### src/rtl/vliw_pkg.sv
// Shared definitions for the VLIW forwarding/hazard unit: default geometry,
// the per-slot tracker entry type, forwarding select encoding and clog2.
// No logic, no latency, no flow control.
package vliw_pkg;

  localparam int DEF_NUM_SLOTS  = 2;
  localparam int DEF_NUM_SRC    = 2;
  localparam int DEF_REG_AW     = 3;
  localparam int DEF_DEPTH      = 3;
  localparam int DEF_LOAD_READY = 2;

  // Tracker rd field is sized for the widest register file we expect; narrower
  // register addresses are zero-extended on entry so the entry type stays fixed.
  localparam int TRK_RD_W = 8;

  // Forwarding select 0 means "take the register file value".
  localparam int FWD_RF = 0;

  typedef struct packed {
    logic                wr;  // valid instruction that writes rd
    logic                ld;  // valid instruction that is a load
    logic [TRK_RD_W-1:0] rd;
  } trk_entry_t;

  function automatic int clog2(input int value);
    int r;
    r = 0;
    for (int w = value - 1; w > 0; w = w >> 1) r++;
    return r;
  endfunction

endpackage

### src/rtl/vliw_fwd_match.sv
// Priority match of one source operand against all tracked in-flight writers.
// Purely combinational, zero latency; no flow control.
// Ports: entries (stage Tk slot s at index (k-1)*NUM_SLOTS+s), rs, and the
// winning {hit, sel=k, slot=s, is_load}. Youngest stage wins, then highest slot.
module vliw_fwd_match
  import vliw_pkg::*;
#(
  parameter int NUM_SLOTS = DEF_NUM_SLOTS,
  parameter int DEPTH     = DEF_DEPTH,
  parameter int SEL_W     = 2,
  parameter int SLOT_W    = 1
) (
  input  trk_entry_t [DEPTH*NUM_SLOTS-1:0] entries,
  input  logic [TRK_RD_W-1:0]              rs,
  output logic                             hit,
  output logic [SEL_W-1:0]                 sel,
  output logic [SLOT_W-1:0]                slot,
  output logic                             is_load
);

  // Scan from oldest stage / lowest slot upward so that the last match seen is
  // the youngest stage and, within it, the highest slot (register-file order).
  always_comb begin
    hit     = 1'b0;
    sel     = SEL_W'(FWD_RF);
    slot    = '0;
    is_load = 1'b0;
    for (int k = DEPTH; k >= 1; k--) begin
      for (int s = 0; s < NUM_SLOTS; s++) begin
        if (entries[(k-1)*NUM_SLOTS+s].wr && (entries[(k-1)*NUM_SLOTS+s].rd == rs)) begin
          hit     = 1'b1;
          sel     = SEL_W'(k);
          slot    = SLOT_W'(s);
          is_load = entries[(k-1)*NUM_SLOTS+s].ld;
        end
      end
    end
  end

endmodule

### src/rtl/vliw_hazard_unit.sv
// Forwarding-select and load-use hazard unit for an N-slot VLIW pipeline.
// Latency: stall/waw_conflict combinational; ex_fwd_sel/ex_fwd_slot one cycle (latched on issue).
// Backpressure: pipe_en=0 freezes all state; stall holds ID and drops a bubble into EX.
// Ports: clk/reset (sync, active-high), pipe_en, flush, ID bundle (id_*), stall,
// waw_conflict, ex_fwd_sel (0=RF, k=result reg of Tk), ex_fwd_slot.
// Optional VLIW_HAZARD_STATS_EN adds saturating stall_count and fwd_count outputs.
module vliw_hazard_unit
  import vliw_pkg::*;
#(
  parameter int NUM_SLOTS  = DEF_NUM_SLOTS,
  parameter int NUM_SRC    = DEF_NUM_SRC,
  parameter int REG_AW     = DEF_REG_AW,
  parameter int DEPTH      = DEF_DEPTH,
  parameter int LOAD_READY = DEF_LOAD_READY,
  parameter int SEL_W      = clog2(DEPTH + 1),
  parameter int SLOT_W     = (clog2(NUM_SLOTS) > 1) ? clog2(NUM_SLOTS) : 1
) (
  input  logic                                  clk,
  input  logic                                  reset,
  input  logic                                  pipe_en,
  input  logic                                  flush,
  input  logic [NUM_SLOTS-1:0]                  id_valid,
  input  logic [NUM_SLOTS-1:0]                  id_reg_write,
  input  logic [NUM_SLOTS-1:0]                  id_is_load,
  input  logic [NUM_SLOTS*REG_AW-1:0]           id_rd,
  input  logic [NUM_SLOTS*NUM_SRC*REG_AW-1:0]   id_rs,
  input  logic [NUM_SLOTS*NUM_SRC-1:0]          id_rs_used,
  output logic                                  stall,
  output logic                                  waw_conflict,
  output logic [NUM_SLOTS*NUM_SRC*SEL_W-1:0]    ex_fwd_sel,
  output logic [NUM_SLOTS*NUM_SRC*SLOT_W-1:0]   ex_fwd_slot
`ifdef VLIW_HAZARD_STATS_EN
  ,
  output logic [31:0]                           stall_count,
  output logic [31:0]                           fwd_count
`endif
);

  localparam int NUM_OPS = NUM_SLOTS * NUM_SRC;
  localparam int NUM_ENT = DEPTH * NUM_SLOTS;

  // Entry (k-1)*NUM_SLOTS+s holds stage Tk, slot s. T1 occupies the low end.
  trk_entry_t [NUM_ENT-1:0]   trk;
  trk_entry_t [NUM_SLOTS-1:0] id_ent;
  trk_entry_t [NUM_SLOTS-1:0] t1_nxt;

  logic [NUM_OPS-1:0]        op_act;
  logic [NUM_OPS-1:0]        op_hit;
  logic [NUM_OPS-1:0]        op_ld;
  logic [NUM_OPS*SEL_W-1:0]  op_sel;
  logic [NUM_OPS*SLOT_W-1:0] op_slot;
  logic [NUM_OPS*SEL_W-1:0]  sel_nxt;
  logic [NUM_OPS*SLOT_W-1:0] slot_nxt;
  logic                      load_use;
  logic                      issue;

  always_comb begin
    for (int s = 0; s < NUM_SLOTS; s++) begin
      id_ent[s].wr = id_valid[s] & id_reg_write[s];
      id_ent[s].ld = id_valid[s] & id_is_load[s];
      id_ent[s].rd = TRK_RD_W'(id_rd[s*REG_AW +: REG_AW]);
    end
  end

  // The ID bundle is never a candidate: matching only looks at the tracker,
  // so slots within one bundle always see pre-bundle values.
  for (genvar op = 0; op < NUM_OPS; op++) begin : g_op
    vliw_fwd_match #(
      .NUM_SLOTS (NUM_SLOTS),
      .DEPTH     (DEPTH),
      .SEL_W     (SEL_W),
      .SLOT_W    (SLOT_W)
    ) u_match (
      .entries (trk),
      .rs      (TRK_RD_W'(id_rs[op*REG_AW +: REG_AW])),
      .hit     (op_hit[op]),
      .sel     (op_sel[op*SEL_W +: SEL_W]),
      .slot    (op_slot[op*SLOT_W +: SLOT_W]),
      .is_load (op_ld[op])
    );
    assign op_act[op] = id_valid[op / NUM_SRC] & id_rs_used[op];
  end

  // A writer in current Tk is picked up from Tk's result register once the
  // reader reaches EX, so the select equals the writer's current stage index.
  // A load is only forwardable from LOAD_READY on; anything younger stalls.
  always_comb begin
    load_use = 1'b0;
    sel_nxt  = '0;
    slot_nxt = '0;
    for (int op = 0; op < NUM_OPS; op++) begin
      if (op_act[op] && op_hit[op]) begin
        sel_nxt[op*SEL_W +: SEL_W]    = op_sel[op*SEL_W +: SEL_W];
        slot_nxt[op*SLOT_W +: SLOT_W] = op_slot[op*SLOT_W +: SLOT_W];
        if (op_ld[op] && (op_sel[op*SEL_W +: SEL_W] < SEL_W'(LOAD_READY)))
          load_use = 1'b1;
      end
    end
  end

  always_comb begin
    waw_conflict = 1'b0;
    for (int a = 0; a < NUM_SLOTS; a++)
      for (int b = a + 1; b < NUM_SLOTS; b++)
        if (id_ent[a].wr && id_ent[b].wr && (id_ent[a].rd == id_ent[b].rd))
          waw_conflict = 1'b1;
  end

  // flush kills the ID bundle, so there is nothing left to stall for.
  assign stall  = load_use & ~flush & ~reset;
  assign issue  = ~load_use & ~flush;
  assign t1_nxt = issue ? id_ent : '0;

  always_ff @(posedge clk) begin
    if (reset) begin
      trk         <= '0;
      ex_fwd_sel  <= '0;
      ex_fwd_slot <= '0;
    end else if (pipe_en) begin
      trk         <= {trk[NUM_ENT-NUM_SLOTS-1:0], t1_nxt};
      ex_fwd_sel  <= issue ? sel_nxt  : '0;
      ex_fwd_slot <= issue ? slot_nxt : '0;
    end
  end

`ifdef VLIW_HAZARD_STATS_EN
  logic [31:0] fwd_inc;
  logic [32:0] fwd_sum;

  always_comb begin
    fwd_inc = '0;
    for (int op = 0; op < NUM_OPS; op++)
      if (sel_nxt[op*SEL_W +: SEL_W] != '0) fwd_inc = fwd_inc + 32'd1;
  end

  assign fwd_sum = {1'b0, fwd_count} + {1'b0, fwd_inc};

  always_ff @(posedge clk) begin
    if (reset) begin
      stall_count <= '0;
      fwd_count   <= '0;
    end else if (pipe_en) begin
      if (stall && (stall_count != '1)) stall_count <= stall_count + 32'd1;
      if (issue) fwd_count <= fwd_sum[32] ? '1 : fwd_sum[31:0];
    end
  end
`endif

endmodule

### config.mk
export PLATFORM = ihp-sg13g2
export DESIGN_NAME = vliw_hazard_unit
export DESIGN_NICKNAME = d
export VERILOG_FILES = /design/src/rtl/vliw_pkg.sv /design/src/rtl/vliw_fwd_match.sv /design/src/rtl/vliw_hazard_unit.sv
export SDC_FILE = /design/constraint.sdc
export NUM_CORES = 1
export LEC_CHECK = 0
export CELL_PAD_IN_SITES_DETAIL_PLACEMENT = 0
export CELL_PAD_IN_SITES_GLOBAL_PLACEMENT = 1
export CORE_ASPECT_RATIO = 1.4
export CORE_UTILIZATION = 35
export DETAILED_ROUTE_END_ITERATION = 8
export DONT_BUFFER_PORTS = 1
export GPL_TIMING_DRIVEN = 0
export PLACE_DENSITY = 0.63
export SLEW_MARGIN = 10
export SYNTH_ARGS = -nofsm -noshare
export SYNTH_HDL_FRONTEND = slang
export SYNTH_HIERARCHICAL = 1
export SYNTH_SLANG_ARGS = --single-unit
### constraint.sdc
create_clock -name clk -period 2.9 [get_ports clk]
set_input_delay 0.435 -clock clk [delete_from_list [all_inputs] [get_ports clk]]
set_output_delay 0.435 -clock clk [all_outputs]
set_load 0.005 [all_outputs]
### ihp-sg13g2_excerpts/config.mk
# Excerpt of ihp-sg13g2/config.mk
# A value set with ?= is a default, which the design's own settings replace.
export DONT_USE_CELLS += \
sg13g2_lgcp_1 \
sg13g2_sighold \
sg13g2_slgcp_1 \
sg13g2_dfrbp_2
export IO_PLACER_V ?= Metal2
export IO_PLACER_H ?= Metal3
export CORE_MARGIN ?= 17.5
export PLACE_DENSITY ?= 0.65
export MIN_ROUTING_LAYER    ?= Metal2
export MAX_ROUTING_LAYER    ?= Metal5
### ihp-sg13g2_excerpts/tech.lef
# Excerpt of ihp-sg13g2/lef/sg13g2_tech.lef
LAYER Metal2
  TYPE ROUTING ;
  DIRECTION VERTICAL ;
  PITCH 0.48 ;
  WIDTH 0.20 ;
END Metal2
LAYER Metal3
  TYPE ROUTING ;
  DIRECTION HORIZONTAL ;
  PITCH 0.42 ;
  WIDTH 0.20 ;
END Metal3
LAYER Metal4
  TYPE ROUTING ;
  DIRECTION VERTICAL ;
  PITCH 0.48 ;
  WIDTH 0.20 ;
END Metal4
LAYER Metal5
  TYPE ROUTING ;
  DIRECTION HORIZONTAL ;
  PITCH 0.42 ;
  WIDTH 0.20 ;
END Metal5
# Excerpt of ihp-sg13g2/lef/sg13g2_stdcell.lef
SITE CoreSite
  CLASS CORE ;
  SIZE 0.48 BY 3.78 ;
END CoreSite
### ihp-sg13g2_excerpts/setRC.tcl
# Excerpt of ihp-sg13g2/setRC.tcl
# Resistance in kohm and capacitance in pF, per um of wire. Final timing uses extracted values instead.
set_layer_rc -layer Metal2 -resistance 2.53519E-03 -capacitance 1.69121E-04
set_layer_rc -layer Metal3 -resistance 1.54329E-03 -capacitance 1.82832E-04
set_layer_rc -layer Metal4 -resistance 6.31424E-04 -capacitance 1.66454E-04
set_layer_rc -layer Metal5 -resistance 6.84051E-04 -capacitance 8.57431E-05
set_wire_rc -signal -resistance 2.07259E-03 -capacitance 1.73072E-04
set_wire_rc -clock -resistance 2.48603E-03 -capacitance 1.44812E-04
### ihp-sg13g2_excerpts/cells.lib
/* An excerpt, not the whole library; the values are those that the flow read. It holds, for a
   selection of cell families, the type with the most total area after synthesis of run 1. Some
   cells of the worst setup path after layout of run 1 are included. Some of that path's arcs have
   their delay table, in full. The other tables are samples, cut to their first index points.
   Everything else is left out. */
/* ihp-sg13g2/lib/sg13g2_stdcell_typ_1p20V_25C.lib */
library (sg13g2_stdcell_typ_1p20V_25C) {
  delay_model : table_lookup;
  capacitive_load_unit (1,pf);
  leakage_power_unit : "1pW";
  time_unit : "1ns";
  voltage_unit : "1V";
  input_threshold_pct_fall : 50;
  input_threshold_pct_rise : 50;
  nom_temperature : 25;
  nom_voltage : 1.2;
  output_threshold_pct_fall : 50;
  output_threshold_pct_rise : 50;
  slew_lower_threshold_pct_fall : 20;
  slew_lower_threshold_pct_rise : 20;
  slew_upper_threshold_pct_fall : 80;
  slew_upper_threshold_pct_rise : 80;
  operating_conditions (sg13g2_stdcell_typ_1p20V_25C) {
    process : 1;
    temperature : 25;
    voltage : 1.2;
  }
  power_lut_template (POWER_7x7ds1) {
    variable_1 : input_transition_time;
    variable_2 : total_output_net_capacitance;
  }
  lu_table_template (TIMING_DELAY_7x7ds1) {
    variable_1 : input_net_transition;
    variable_2 : total_output_net_capacitance;
  }
  power_lut_template (passive_POWER_7x1ds1) {
    variable_1 : input_transition_time;
  }
  cell (sg13g2_and3_1) {
    area : 12.7008;
    pin (X) {
      direction : "output";
      function : "(A*B*C)";
      timing () {
        related_pin : "A";
        timing_sense : positive_unate;
        timing_type : combinational;
        cell_fall (TIMING_DELAY_7x7ds1) {
          index_1 ("0.0186, 0.0966, 0.174, 0.3294, 0.6408, 1.263, 2.5074");
          index_2 ("0.001, 0.0234, 0.039, 0.0648, 0.108, 0.18, 0.3");
          values ( \
            "0.0603311, 0.11736, 0.152359, 0.209954, 0.305861, 0.465554, 0.731839", \
            "0.0950463, 0.153547, 0.18865, 0.246168, 0.342223, 0.501956, 0.768754", \
            "0.117302, 0.177467, 0.212699, 0.270265, 0.366204, 0.526106, 0.792165", \
            "0.148083, 0.212674, 0.248002, 0.305694, 0.401699, 0.561547, 0.82798", \
            "0.188985, 0.262033, 0.298036, 0.355207, 0.450967, 0.610199, 0.876677", \
            "0.238122, 0.325056, 0.362373, 0.420243, 0.516256, 0.675306, 0.940994", \
            "0.29496, 0.403625, 0.446033, 0.507632, 0.604822, 0.764567, 1.03049" \
          );
        }
      }
    }
    pin (A) {
      direction : "input";
      capacitance : 0.00253572;
      rise_capacitance : 0.0025286;
      fall_capacitance : 0.00254283;
    }
    pin (B) {
      direction : "input";
      capacitance : 0.00251441;
      rise_capacitance : 0.00255653;
      fall_capacitance : 0.00247229;
    }
    pin (C) {
      direction : "input";
      capacitance : 0.00252248;
      rise_capacitance : 0.00257661;
      fall_capacitance : 0.00246835;
    }
  }
  cell (sg13g2_buf_2) {
    area : 9.072;
    pin (X) {
      direction : "output";
      function : "A";
      timing () {
        related_pin : "A";
        timing_sense : positive_unate;
        timing_type : combinational;
        cell_fall (TIMING_DELAY_7x7ds1) {
          index_1 ("0.0186, 0.0966, 0.174, 0.3294, 0.6408, 1.263, 2.5074");
          index_2 ("0.001, 0.0468, 0.078, 0.1296, 0.216, 0.36, 0.6");
          values ( \
            "0.0610477, 0.122568, 0.157706, 0.215185, 0.311077, 0.470558, 0.736255", \
            "0.0973287, 0.160149, 0.195372, 0.252816, 0.348678, 0.508213, 0.773823", \
            "0.121182, 0.185907, 0.221283, 0.278717, 0.374545, 0.533945, 0.799671", \
            "0.154834, 0.224317, 0.259635, 0.317004, 0.4127, 0.572011, 0.837483", \
            "0.200369, 0.278554, 0.314848, 0.371552, 0.466412, 0.625818, 0.890958", \
            "0.25536, 0.348347, 0.386094, 0.442896, 0.537948, 0.696205, 0.961124", \
            "0.323575, 0.436744, 0.478766, 0.539276, 0.635419, 0.794093, 1.05872" \
          );
        }
      }
    }
    pin (A) {
      direction : "input";
      capacitance : 0.00261926;
      rise_capacitance : 0.002663;
      fall_capacitance : 0.00257552;
    }
  }
  cell (sg13g2_buf_8) {
    area : 23.5872;
    cell_leakage_power : 692.69;
    pin (X) {
      direction : "output";
      function : "A";
    }
    pin (A) {
      direction : "input";
      capacitance : 0.00856578;
      rise_capacitance : 0.00870885;
      fall_capacitance : 0.00842272;
    }
  }
  cell (sg13g2_dfrbpq_1) {
    area : 48.9888;
    cell_leakage_power : 510.516;
    pin (Q) {
      direction : "output";
      function : "IQ";
    }
    pin (CLK) {
      direction : "input";
      capacitance : 0.00276968;
      rise_capacitance : 0.00296935;
      fall_capacitance : 0.00253673;
      internal_power () {
        rise_power (passive_POWER_7x1ds1) {
          index_1 ("0.0186, 0.0966");
          values ( \
            "0.0110468, 0.0106605" \
          );
        }
      }
    }
    pin (D) {
      direction : "input";
      capacitance : 0.00141962;
      rise_capacitance : 0.00140953;
      fall_capacitance : 0.00142972;
    }
    pin (RESET_B) {
      direction : "input";
      capacitance : 0.00508666;
      rise_capacitance : 0.00509659;
      fall_capacitance : 0.00507838;
    }
    ff (IQ,IQN) {
      clear : "RESET_B'";
      clocked_on : "CLK";
      next_state : "D";
    }
  }
  cell (sg13g2_nand2_1) {
    area : 7.2576;
    cell_leakage_power : 81.2456;
    pin (Y) {
      direction : "output";
      function : "!(A*B)";
    }
    pin (A) {
      direction : "input";
      capacitance : 0.00288593;
      rise_capacitance : 0.00292764;
      fall_capacitance : 0.00284422;
    }
    pin (B) {
      direction : "input";
      capacitance : 0.00297812;
      rise_capacitance : 0.00309603;
      fall_capacitance : 0.0028602;
    }
  }
  cell (sg13g2_xor2_1) {
    area : 14.5152;
    cell_leakage_power : 184.817;
    pin (X) {
      direction : "output";
      function : "(A^B)";
      internal_power () {
        related_pin : "B";
        rise_power (POWER_7x7ds1) {
          index_1 ("0.0186, 0.0966");
          index_2 ("0.001, 0.0234, 0.039");
          values ( \
            "0.00742155, 0.00698425, 0.00675817", \
            "0.00669373, 0.00663575, 0.00648968" \
          );
        }
      }
    }
    pin (A) {
      direction : "input";
      capacitance : 0.00574527;
      rise_capacitance : 0.00581365;
      fall_capacitance : 0.00567688;
    }
    pin (B) {
      direction : "input";
      capacitance : 0.00513561;
      rise_capacitance : 0.00521677;
      fall_capacitance : 0.00505445;
    }
  }
}
# Word level (Yosys, flattened, before mapping)
# Index checks and enable logic that the tools add are counted.
# Widths: inputs -> output; s select.
[classes]
order_cmp = 4
eq_ne = 25
muxes = 112
bitwise_logic = 14
n_reduce_logical = 34
[ops]
columns = ["cell", "count"]
rows = [
  ["$eq 8x3->1", 24],
  ["$mux 1", 81],
  ["$mux 2", 28],
  ["$logic_and 1x1->1", 34],
  ["$mux 20", 1],
  ["$and 1x1->1", 11],
  ["$lt 2x2->1 const B", 4],
  ["$mux 8", 1],
  ["$mux 4", 1],
  ["$eq 3x3->1", 1],
  ["$not 1->1", 3],
]
[totals]
reg_bits = 72
inputBits = 32
out_inout_bits = 14
wordCells = 209

# Logic depth before layout (Yosys ltp)
# Gate-level depths: netlist of run 1.
[logic_depth]
word_depth = 21
depth_mapped = 12
depth_no_buf = 10

# Hierarchy
# Netlist of run 1, hierarchy kept.
[modules_own_cells]
columns = ["module", "instances", "cells_each", "area_per_inst_um2", "seq_area_each_um2"]
rows = [
  ["vliw_fwd_match", 4, 101, 1335.4, 0.0],
  ["vliw_hazard_unit", 1, 205, 3456.4, 2057.5],
]

# Worst setup path before layout of run 1
# No wires, ideal clock.
[synth_timing]
path_kind = "input port to output port"
startpoint = "in id_rs[11]"
endpoint = "out stall"
arrival_time_ps = 1663
slack_ps = 802
stages = 12
n_path_buf = 2
cell_sequence = "buf_8 xor2_1 nor4_1 and4_1 nor2_1 nor2b_1 nand2_1 and3_1 nand3b_1 buf_2 and3_1 nor3_1"
[synth_lines]
columns = ["element", "line", "text"]
rows = [
  ["start, declared", "vliw_hazard_unit.sv:26", "input logic [NUM_SLOTS*NUM_SRC*REG_AW-1:0] id_rs,"],
  ["$eq 8x3->1", "vliw_fwd_match.sv:30", "if (entries[(k-1)*NUM_SLOTS+s].wr && (entries[(k-1)*NUM_SLOTS+s].rd == rs)) begin"],
  ["$logic_and 1x1->1", "vliw_fwd_match.sv:30", ""],
  ["$mux 1 (5 in a row)", "vliw_fwd_match.sv:30", ""],
  ["$mux 1 (*)", "vliw_fwd_match.sv:30", ""],
  ["via op_hit[3]", "vliw_hazard_unit.sv:48", "logic [NUM_OPS-1:0] op_hit;"],
  ["$logic_and 1x1->1 (*)", "vliw_hazard_unit.sv:92", "if (op_act[op] && op_hit[op]) begin"],
  ["$mux 1 (*)", "vliw_hazard_unit.sv:92", ""],
  ["$and 1x1->1 (*) (2 in a row)", "vliw_hazard_unit.sv:110", "assign stall = load_use & ~flush & ~reset;"],
  ["end, declared", "vliw_hazard_unit.sv:28", "output logic stall,"],
]
# Mark *: on every way through the listed nets, which the timed path passes. The rest lies on a longest branch.

# Worst setup path in the final report of run 1
[layout_timing]
startpoint = "in id_rs[9]"
endpoint = "out stall"
# Same word-level chain as after synthesis.

# The excerpt's cells in the synthesized netlist of run 1
[synth_cells_by_type]
columns = ["lib_cell", "count", "total_area_um2"]
rows = [
  ["dfrbpq_1", 42, 2057.5],
  ["xor2_1", 113, 1640.2],
  ["nand2_1", 93, 675.0],
  ["buf_8", 25, 589.7],
  ["and3_1", 3, 38.1],
  ["buf_2", 2, 18.1],
  ["other types (29)", 331, 3779.4],
  ["all cells", 609, 8798.0],
]

# Cell delays on the worst setup path of the routed design of run 1
# Loads are pin plus wire capacitance. Wire resistance can move a delay away from a plain table lookup.
[layout_launch]
path_kind = "input port to output port"
port_arrival_ns = 0.4350
[layout_arcs]
columns = ["lib_cell", "pins", "edges", "input_wire_delay_ns", "input_transition_ns", "fanout", "load_cap_pF", "cell_delay_ns"]
rows = [
  ["buf_4", "A -> X", "fall -> fall", 0.0000, 0.0001, 6, 0.0477, 0.0852],
  ["xor2_1", "A -> X", "fall -> fall", 0.0012, 0.0494, 1, 0.0042, 0.1078],
  ["nor4_1", "C -> Y", "fall -> rise", 0.0000, 0.0825, 1, 0.0051, 0.1666],
  ["and4_1", "D -> X", "rise -> rise", 0.0000, 0.1473, 4, 0.0211, 0.2561],
  ["nor2_1", "B -> Y", "rise -> fall", 0.0004, 0.1104, 2, 0.0060, 0.0634],
  ["nor2b_1", "B_N -> Y", "fall -> fall", 0.0000, 0.0462, 2, 0.0098, 0.0920],
  ["nand2_1", "B -> Y", "fall -> rise", 0.0001, 0.0428, 1, 0.0036, 0.0425],
  ["and3_1", "B -> X", "rise -> rise", 0.0000, 0.0322, 4, 0.0163, 0.1560],
  ["nand3b_1", "B -> Y", "rise -> fall", 0.0002, 0.0814, 2, 0.0149, 0.1651],
  ["buf_2", "A -> X", "fall -> fall", 0.0002, 0.1475, 3, 0.0167, 0.1348],
  ["buf_1", "A -> X", "fall -> fall", 0.0001, 0.0411, 8, 0.0372, 0.1485],
  ["and3_1", "A -> X", "fall -> fall", 0.0002, 0.1201, 1, 0.0047, 0.1116],
  ["nor3_1", "C -> Y", "fall -> rise", 0.0000, 0.0289, 1, 0.0102, 0.1408],
]
[layout_path_end]
arrival_time_ns = 2.1081
required_time_ns = 2.4650
slack_ns = 0.3569

==> impl_metrics.tcl, run 1 <==
set metrics [dict create \
    status "finished, final reports clean" \
    holdWs_ps 299 \
    route.vias.total 4180 \
    max_cap_viol_count 0 \
    final_nets 846 \
    cts_inserted_buffers 9 \
    ctsResizeCount 0 \
    cts.repair_timing.setup_buffer_count 0 \
    flow.area_growth_from_synthesis_pct 18.8 \
    port_buffers 0 \
    tritoncts "built" \
    final_core_util_pct 42.3 \
    rsz0062_at_grt "false" \
    via_count_of_the_first_global_routing_pass 4261 \
    postRouteWirelength_um 20600 \
    critPathTopFamily "simple AND/OR/NAND/NOR gates" \
    floorplan.die_area_mm2 0.0376 \
    finalMaxSlewViolations 0 \
    sequential_element_share_of_the_synthesized_area_pct 23.4 \
    antenna_cells_inserted 0 \
    post_drt_wl_per_cell_um 25.2 \
    start_kind "input port" \
    layout_min_cycle_time_ps 2540 \
    crit_buf_inv 3 \
    dpl.hpwl_um 16600 \
    yosys_reg_bits 42 \
    finalSetupViolations 0 \
    rows 49 \
    critPathKind "input port to primary output" \
    mostFrequentLayoutCells "sg13g2_tielo, sg13g2_xor2_1, sg13g2_nand2_1, sg13g2_xnor2_1" \
    antenna_violations_before_repair 0 \
    leakage_nw 928 \
    crit_path_end_kind "primary output" \
    netSwitchingPower_mw 0.316 \
    drt-pass1-iter-count 4 \
    grt_first_pass_wirelength_um 31300 \
    fanout_violations 0 \
    tap_cells 0 \
    post_synth_main_area_contributors "sg13g2_dfrbpq_1, sg13g2_xor2_1, sg13g2_xnor2_1, sg13g2_nand2_1, sg13g2_buf_8" \
    series_of_cell_instances_along_the_critical_path "buf_4, xor2_1, nor4_1, and4_1, nor2_1, nor2b_1, nand2_1, and3_1, nand3b_1, buf_2, buf_1, and3_1, nor3_1" \
    combinationalPowerShare_pct 18.5 \
    post_synth_inst_count 609 \
    data_required_time_of_the_worst_path_ps 2470 \
    ff2ff_setup_slack_ps 630 \
    cp_data_arrival_time_ps 2110 \
    final_antenna_net_count 0 \
    clock_sink_count 42 \
    irDropWorstVdd_v 0.00852 \
    report.power.total_mw 1.49 \
    crit_path_top_cell_by_count "sg13g2_and3_1" \
    worst_min_path_class "flip-flop to flip-flop" \
    floorplan.die.height_um 223 \
    holdBufCountCts 0 \
    avgSynthCellArea_um2 14.4 \
    drive_gt1_share_pct 8.07 \
    post_drt_via_cell_ratio 5.11 \
    clk-insertion-delay-late_ps 170 \
    cpPeakStageDelay_ps 260 \
    die_w_um 169 \
    drt_iter0_markers 179 \
    clock-skew-final_ps 4.18 \
    cts_max_path_buffers 2 \
    power_per_cell_area_mw_per_mm2 142 \
    clockPowerShare_pct 27.0 \
    swShare_pct 21.3 \
    grt-ovfl-total 0 \
    internal_power_mw 1.17 \
    routabilityCongestion 0.458 \
    worst_slew_pin_slew_ps 350 \
    period_utilization_post_route_pct 87.7 \
    yosys.area.top_type_share_pct 23.4 \
    setup_total_negative_slack_ps 0 \
    synth.largest_area_cell "sg13g2_dfrbpq_1" \
    remaining_drc_errors 0 \
    io_pins 46 \
    ctsRootBufferMaster "sg13g2_buf_8" \
    cts_max_level 3 \
    standard_cell_core_area_mm2 0.0247 \
    synthesis.area_mm2 0.00880 \
    fmax_mhz 393 \
    worstPathMaxFanout 8 \
    globalRouteTotalUtil_pct 7.69 \
    netlist-cell-type-count 35 \
    p_seq_share_pct 54.5 \
    grt_start_max_net_pins 9 \
    clock_pin_slew_reported_for_the_worst_setup_and_hold_paths_after_clock_tree_synthesis_ps 30 \
    leading_cell_type_in_the_layout_fill_and_taps_excluded "sg13g2_tielo" \
    floorplan.initialDensity_pct 35.6 \
    final_hold_viol_count 0 \
    worst_path_max_delay_cell "sg13g2_and4_1" \
    slew_headroom_pct 86.0 \
    ys.warnings.count 7 \
]
-- layout make-up --
| class | count | area [µm²] |
|---|---|---|
| inverters | 20 | 114 |
| clock buffers | 9 | 212 |
| clock inverters | 6 | 32.7 |
| plain buffers | 44 | 920 |
| repair buffers | 14 | 102 |
| multi-input cells | 501 | 5690 |
| fillers | 1603 | 14300 |
| flip-flops and latches | 42 | 2060 |
| tie cells | 182 | 1320 |
-- Yosys cell counts (all sizes together) --
library cell  instances
mux2                  4
nand3b                1
nand2                94
buf                  44
tiehi                 1
and4                 16
and2                  4
inv                  20
a22oi                 1
dfrbpq               42
xor2                113
o21ai                30
nor3                 30
nor2b                10
or2                   8
xnor2                82
a21oi                32
nand4                18
nand3                17
nand2b                2
tielo                 1
nor4                 21
and3                  5
nor2                 13
-- power groups by stage --
stage	Sequential, mW	Clock [mW]	Combinational [mW]
after floorplan	0.807	0	0.235
after global placement	0.819	0	0.251
after detailed placement	0.819	0	0.256
after CTS	0.811	0.410	0.257
after global routing	0.811	0.437	0.304
final	0.810	0.401	0.274
-- tightest hold or removal path: cells and delay by family (launching register included) --
| family | cells | cell delay, ps |
|---|---|---|
| compound gates | 1 | 40 |
| flops | 1 | 190 |
| simple gates | 1 | 40 |
-- state kept, by name, indices dropped and copies added, names as in the netlist --
name / count
ex_fwd_sel: 8
ex_fwd_slot: 4
trk: 30
-- worst paths after layout --
path / startpoint / end / cells past startpoint
setup / recovery: id_rs[9] / stall / 13
hold / removal: ex_fwd_slot[0]$_SDFFE_PP0P_ / ex_fwd_slot[0]$_SDFFE_PP0P_ / 2
setup reg to reg: trk[11]$_SDFFE_PP0P_ / trk[12]$_SDFFE_PP0P_ / 12
hold reg to reg: ex_fwd_slot[0]$_SDFFE_PP0P_ / ex_fwd_slot[0]$_SDFFE_PP0P_ / 2
-- routing by layer --
layer	GRT usage, %	up-vias	share of wire (%)	routed length (µm)
Metal1	-	2286	-	-
Metal2	20.4	1824	55	11400
Metal3	11.4	70	43	8810
Metal4	0	0	2.2	450
Metal5	0	-	0	0
-- logic make-up (layout without fill, tap and decap cells) --
logic type / after synthesis / count (layout) / share of synthesized area [%]
xor+xnor: 195 / 195 / 32.2
other cells: 2 / 182 / 0.165
flops: 42 / 42 / 23.4
compound gates: 63 / 63 / 6.76
simple gates: 239 / 239 / 24.9
buf+inv: 64 / 93 / 11.8
mux: 4 / 4 / 0.825
-- per-stage QoR --
step / setup slack, ps / cell area (µm²) / cells
floorplan: 802 / 10100 / 789
global placement: 513 / 10100 / 789
detailed placement: 360 / 10200 / 803
CTS: 301 / 10500 / 818
global route: 143 / 10500 / 818
finish: 357 / 10500 / 818
Power figures use the tool's default switching activity.
==> run 2, diff against run 1 <==
GPL_TIMING_DRIVEN = 1   (was 0)
==> run 2 against run 1 <==
Clock skew is essentially flat. Core utilization down 3.8 points. First-iteration DRC count decreased by 8.9%. Non-clock buffer count down 46. Critical path type is now flip-flop to primary output. Critical endpoint unchanged.
==> impl_metrics.tcl, run 2 (synthesis gave the netlist of run 1 again) <==
set metrics [dict create \
    status "finished, final reports clean" \
    finalSetupViolations 0 \
    flow.area_growth_from_synthesis_pct 8.17 \
    postRouteWirelength_um 19600 \
    irDropWorstVdd_v 0.00370 \
    holdBufCountCts 0 \
    port_buffers 0 \
    max_cap_viol_count 0 \
    antenna_cells_inserted 0 \
    cp_data_arrival_time_ps 1890 \
    worstPathMaxFanout 5 \
    finalMaxSlewViolations 0 \
    leakage_nw 959 \
    cts_inserted_buffers 9 \
    cts.repair_timing.setup_buffer_count 0 \
    final_antenna_net_count 0 \
    post-route-worst-setup-slack_ps 571 \
    floorplan.die.height_um 223 \
    worst_hold_path.endpoint "ex_fwd_sel[7]$_SDFFE_PP0P_" \
    post_dp_cell_area_mm2 0.00927 \
    hold_path_depth 2 \
    grt-ovfl-total 0 \
    dpl.hpwl_um 16100 \
    ff2ff_setup_slack_ps 660 \
    grt_start_max_net_pins 24 \
    clock-skew-final_ps 4.13 \
    post_drt_wl_per_cell_um 25.4 \
    clock_pin_slew_reported_for_the_worst_setup_and_hold_paths_after_clock_tree_synthesis_ps 30 \
    period_utilization_post_route_pct 80.3 \
    worst_min_path_class "flip-flop to flip-flop" \
    route.vias.total 4000 \
    largest-register "trk" \
    power_per_cell_area_mw_per_mm2 149 \
    ctsRootBufferMaster "sg13g2_buf_8" \
    timing.rr.start "trk[11]$_SDFFE_PP0P_" \
    leading_cell_type_in_the_layout_fill_and_taps_excluded "sg13g2_tielo" \
    drive_gt1_share_pct 3.89 \
    floorplan.initialDensity_pct 35.6 \
    tap_cells 0 \
    final_design_area_no_fill_mm2 0.00952 \
    globalRouteTotalUtil_pct 7.30 \
    rows 49 \
    crit_path_end_kind "primary output" \
    grt_first_pass_wirelength_um 29600 \
    clk-insertion-delay-late_ps 180 \
    largest_registers "trk (30), ex_fwd_sel (8), ex_fwd_slot (4)" \
    start_kind "flip-flop" \
    cts_max_level 3 \
    ctsResizeCount 0 \
    rsz0062_at_grt "false" \
    worst_slew_pin_slew_ps 361 \
    largest_reg_flops 30 \
    floorplan.die_area_mm2 0.0376 \
    post_drt_via_cell_ratio 5.18 \
    drt_iter0_markers 163 \
    via_count_of_the_first_global_routing_pass 4006 \
    standard_cell_core_area_mm2 0.0247 \
    die_w_um 169 \
    clock_sink_count 42 \
    layout_min_cycle_time_ps 2330 \
    final_hold_viol_count 0 \
    cts_max_path_buffers 2 \
    data_required_time_of_the_worst_path_ps 2470 \
    slew_headroom_pct 85.6 \
    rr_worst_depth 11 \
    fmax_mhz 429 \
    antenna_violations_before_repair 0 \
    pre_cts_ws_ps 596 \
    worst_r2r_endpoint "trk[0]$_SDFFE_PP0P_" \
    critPathKind "flip-flop to primary output" \
    fanout_violations 0 \
    drt-pass1-iter-count 4 \
    mostFrequentLayoutCells "sg13g2_tielo, sg13g2_xor2_1, sg13g2_nand2_1, sg13g2_xnor2_1" \
    routabilityCongestion 0.451 \
    setup_total_negative_slack_ps 0 \
    holdCritStartpoint "ex_fwd_sel[7]$_SDFFE_PP0P_" \
    tritoncts "built" \
    remaining_drc_errors 0 \
    final_nets 800 \
    io_pins 46 \
]
[run 2: per-layer routing]
metal	wire length (µm)	track usage, %	up-vias
Metal1	-	-	2182
Metal4	353	0	2
Metal3	8280	10.9	61
Metal2	11000	19.3	1755
Metal5	4	0	-
[run 2: area by class of cell]
class / instances / area [µm²]
repair buffers: 12 / 87.1
inverters: 20 / 114
clock buffers: 9 / 212
clock inverters: 6 / 32.7
multi-input cells: 501 / 5690
flip-flops and latches: 42 / 2060
fillers: 1656 / 15200
tie cells: 182 / 1320
[run 2: how the worst max path moves through the flow]
stage                                     from              endpoint  slack [ps]  cells past startpoint
after detailed placement              id_rs[1]   trk[0]$_SDFFE_PP0P_         600                     11
after global routing      trk[51]$_SDFFE_PP0P_                 stall         340                     10
final                     trk[51]$_SDFFE_PP0P_                 stall         570                     10
after global placement                id_rs[1]  trk[11]$_SDFFE_PP0P_         640                     11
after CTS                 trk[51]$_SDFFE_PP0P_                 stall         520                     10
after floorplan                      id_rs[11]                 stall         800                     12
[run 2: metrics by stage]
stage	util [%]	instances	hold slack (ps)	power, mW
final	38.5	772	294	1.42
after detailed placement	37.5	757	295	1.00
after global placement	37.5	757	290	1.00
after CTS	38.5	772	303	1.41
after floorplan	-	789	270	1.04
after global routing	38.5	772	315	1.48
[run 2: worst max-delay path: stages, from the launching register on]
cell,delay (ps)
sg13g2_dfrbpq_1,330
sg13g2_xnor2_1,150
sg13g2_nand4_1,200
sg13g2_nor3_1,190
sg13g2_or2_1,130
sg13g2_nor2b_1,50
sg13g2_nand2_1,40
sg13g2_and3_1,150
sg13g2_nand3b_1,220
sg13g2_and3_1,140
sg13g2_nor3_1,130
[run 2: where the power goes]
group / internal, mW / total [mW] / switching [mW]
combinational: 0.0933 / 0.201 / 0.108
sequential: 0.794 / 0.809 / 0.0158
clock: 0.234 / 0.405 / 0.169
==> run 3, diff against run 2 <==
clock period = 2.2 ns   (was 2.9 ns; I/O delays follow)
==> run 3 against run 2 <==
Clock power up 31%. Critical path depth increased by 2. Count of clock-buffer cells in the layout unchanged. Sequential share of layout area decreased by 0.21 points. Flip-flop and latch count is the same. Clock skew is 0.79 ps lower. Critical endpoint unchanged. Largest cell class unchanged.
==> impl_metrics.tcl, run 3 (synthesis gave the netlist of run 1 again) <==
set metrics [dict create \
    clock_pin_slew_reported_for_the_worst_setup_and_hold_paths_after_clock_tree_synthesis_ps 30 \
    io_pins 46 \
    leakage_nw 957 \
    clk-insertion-delay-late_ps 170 \
    drt_iter0_markers 193 \
    final_nets 807 \
    drive_gt1_share_pct 6.16 \
    layout_min_cycle_time_ps 2050 \
    power_per_cell_area_mw_per_mm2 193 \
    largest_reg_flops 30 \
    max_cap_viol_count 0 \
    post-route-worst-setup-slack_ps 151 \
    status "finished, final reports clean" \
    standard_cell_core_area_mm2 0.0247 \
    cts_max_level 3 \
    rr_worst_depth 13 \
    antenna_cells_inserted 0 \
    period_utilization_post_route_pct 93.1 \
    cts_max_path_buffers 2 \
    finalSetupViolations 0 \
    cpPeakStageDelay_ps 260 \
    final_core_util_pct 39.1 \
    clock_sink_count 42 \
    fmax_mhz 488 \
    fanout_violations 0 \
    holdWs_ps 213 \
    path_depth 12 \
    via_count_of_the_first_global_routing_pass 4046 \
    clock-skew-final_ps 3.34 \
    dpl.hpwl_um 16100 \
    drt-pass1-iter-count 4 \
    mostFrequentLayoutCells "sg13g2_tielo, sg13g2_xor2_1, sg13g2_nand2_1, sg13g2_xnor2_1, sg13g2_tiehi" \
    routabilityCongestion 0.462 \
    rows 49 \
    report.power.total_mw 1.87 \
    floorplan.initialDensity_pct 35.6 \
    worst_path_max_delay_cell "sg13g2_and4_2" \
    floorplan.die.height_um 223 \
    leading_cell_type_in_the_layout_fill_and_taps_excluded "sg13g2_tielo" \
    grt_start_max_net_pins 24 \
    port_buffers 0 \
    ctsRootBufferMaster "sg13g2_buf_8" \
    largest-register "trk" \
    route.vias.total 4048 \
    globalRouteTotalUtil_pct 7.29 \
    post_drt_via_cell_ratio 5.20 \
    cp_data_arrival_time_ps 1720 \
    die_w_um 169 \
    flow.area_growth_from_synthesis_pct 9.90 \
    floorplan.die_area_mm2 0.0376 \
    worstPathMaxFanout 6 \
    remaining_drc_errors 0 \
    largest_registers "trk (30), ex_fwd_sel (8), ex_fwd_slot (4)" \
    crit_path_end_kind "primary output" \
    critPathKind "flip-flop to primary output" \
    hold_path_depth 1 \
    critPathTopFamily "simple AND/OR/NAND/NOR gates" \
    worst_slew_pin_slew_ps 278 \
    crit_start "trk[2]$_SDFFE_PP0P_" \
    slew_headroom_pct 88.9 \
    grt-ovfl-total 0 \
    irDropWorstVdd_v 0.00159 \
    grt_first_pass_wirelength_um 29600 \
    cts_inserted_buffers 9 \
    holdCritStartpoint "reset" \
    crit_buf_inv 2 \
    timing.rr.start "trk[11]$_SDFFE_PP0P_" \
    start_kind "flip-flop" \
    final_hold_viol_count 0 \
    antenna_violations_before_repair 0 \
    tritoncts "built" \
    nFillCells 1632 \
    finalMaxSlewViolations 0 \
    pre_cts_ws_ps 135 \
    rsz0062_at_grt "false" \
    postRouteWirelength_um 19700 \
    data_required_time_of_the_worst_path_ps 1870 \
    holdBufCountCts 0 \
    worst_min_path_class "input port to flip-flop" \
    series_of_cell_instances_along_the_critical_path "buf_4, xor2_1, nor4_1, and4_2, nor2_2, and2_1, a21oi_2, nor2b_1, a22oi_1, buf_2, and3_1, nor3_2" \
    setup_total_negative_slack_ps 0 \
    final_antenna_net_count 0 \
    post_drt_wl_per_cell_um 25.3 \
    tap_cells 0 \
]
run 3: changes by cell type in the layout (fill, tap and decap cells not counted), sizes merged:
cell / change
buf: +7
run 3: repair_timing:
item                                    CTS  global route
endpoints found under the setup margin    1             6
pin swaps                                 1             4
gates resized for setup                   2            12
endpoints found under the hold margin     0             0
setup buffers                             1             1
run 3: per-stage QoR:
stage | instances | area, µm²
after global placement | 762 | 9340
after global routing | 779 | 9670
after detailed placement | 762 | 9340
after floorplan | 789 | 10100
final | 779 | 9670
after CTS | 778 | 9610
run 3: power by group:
part | switching, mW | internal, mW | total, mW
Combinational | 0.150 | 0.127 | 0.277
Sequential | 0.0150 | 1.05 | 1.06
Clock | 0.220 | 0.309 | 0.530
run 3: layer usage:
metal / up-vias / track usage, % / routed length (µm)
Metal1: 2194 / - / -
Metal2: 1778 / 19.7 / 10600
Metal3: 76 / 10.5 / 8210
Metal4: 0 / 0.0858 / 944
Metal5: - / 0 / 0
run 3: path summary, 6_finish.rpt:
check	endpoint	slack [ps]
worst min-delay path	trk[39]$_SDFFE_PP0P_	210
worst max register to register	trk[10]$_SDFFE_PP0P_	260
worst min register to register	ex_fwd_slot[2]$_SDFFE_PP0P_	300
worst max-delay path	stall	150
run 3: worst register-to-register path, stage by stage (launching register included):
cell and delay, ps:
sg13g2_dfrbpq_1 170, sg13g2_buf_4 130, sg13g2_buf_1 100, sg13g2_xor2_1 70, sg13g2_nor4_2 140, sg13g2_and4_2 240, sg13g2_mux2_1 170, sg13g2_nor2_1 80
sg13g2_a21oi_2 40, sg13g2_nand3b_1 70, sg13g2_buf_1 120, sg13g2_nand4_1 240, sg13g2_buf_8 160, sg13g2_o21ai_1 90
run 3: cell type report:
cell class                 instances  area, µm²  area share [%]
sequential                        42       2070            21.4
clock inverter                     6       32.7           0.338
timing repair buffer              19        172            1.78
inverter                          20        114            1.18
clock buffer                       9        212            2.20
tie                              182       1320            13.7
multi-input combinational        501       5750            59.4
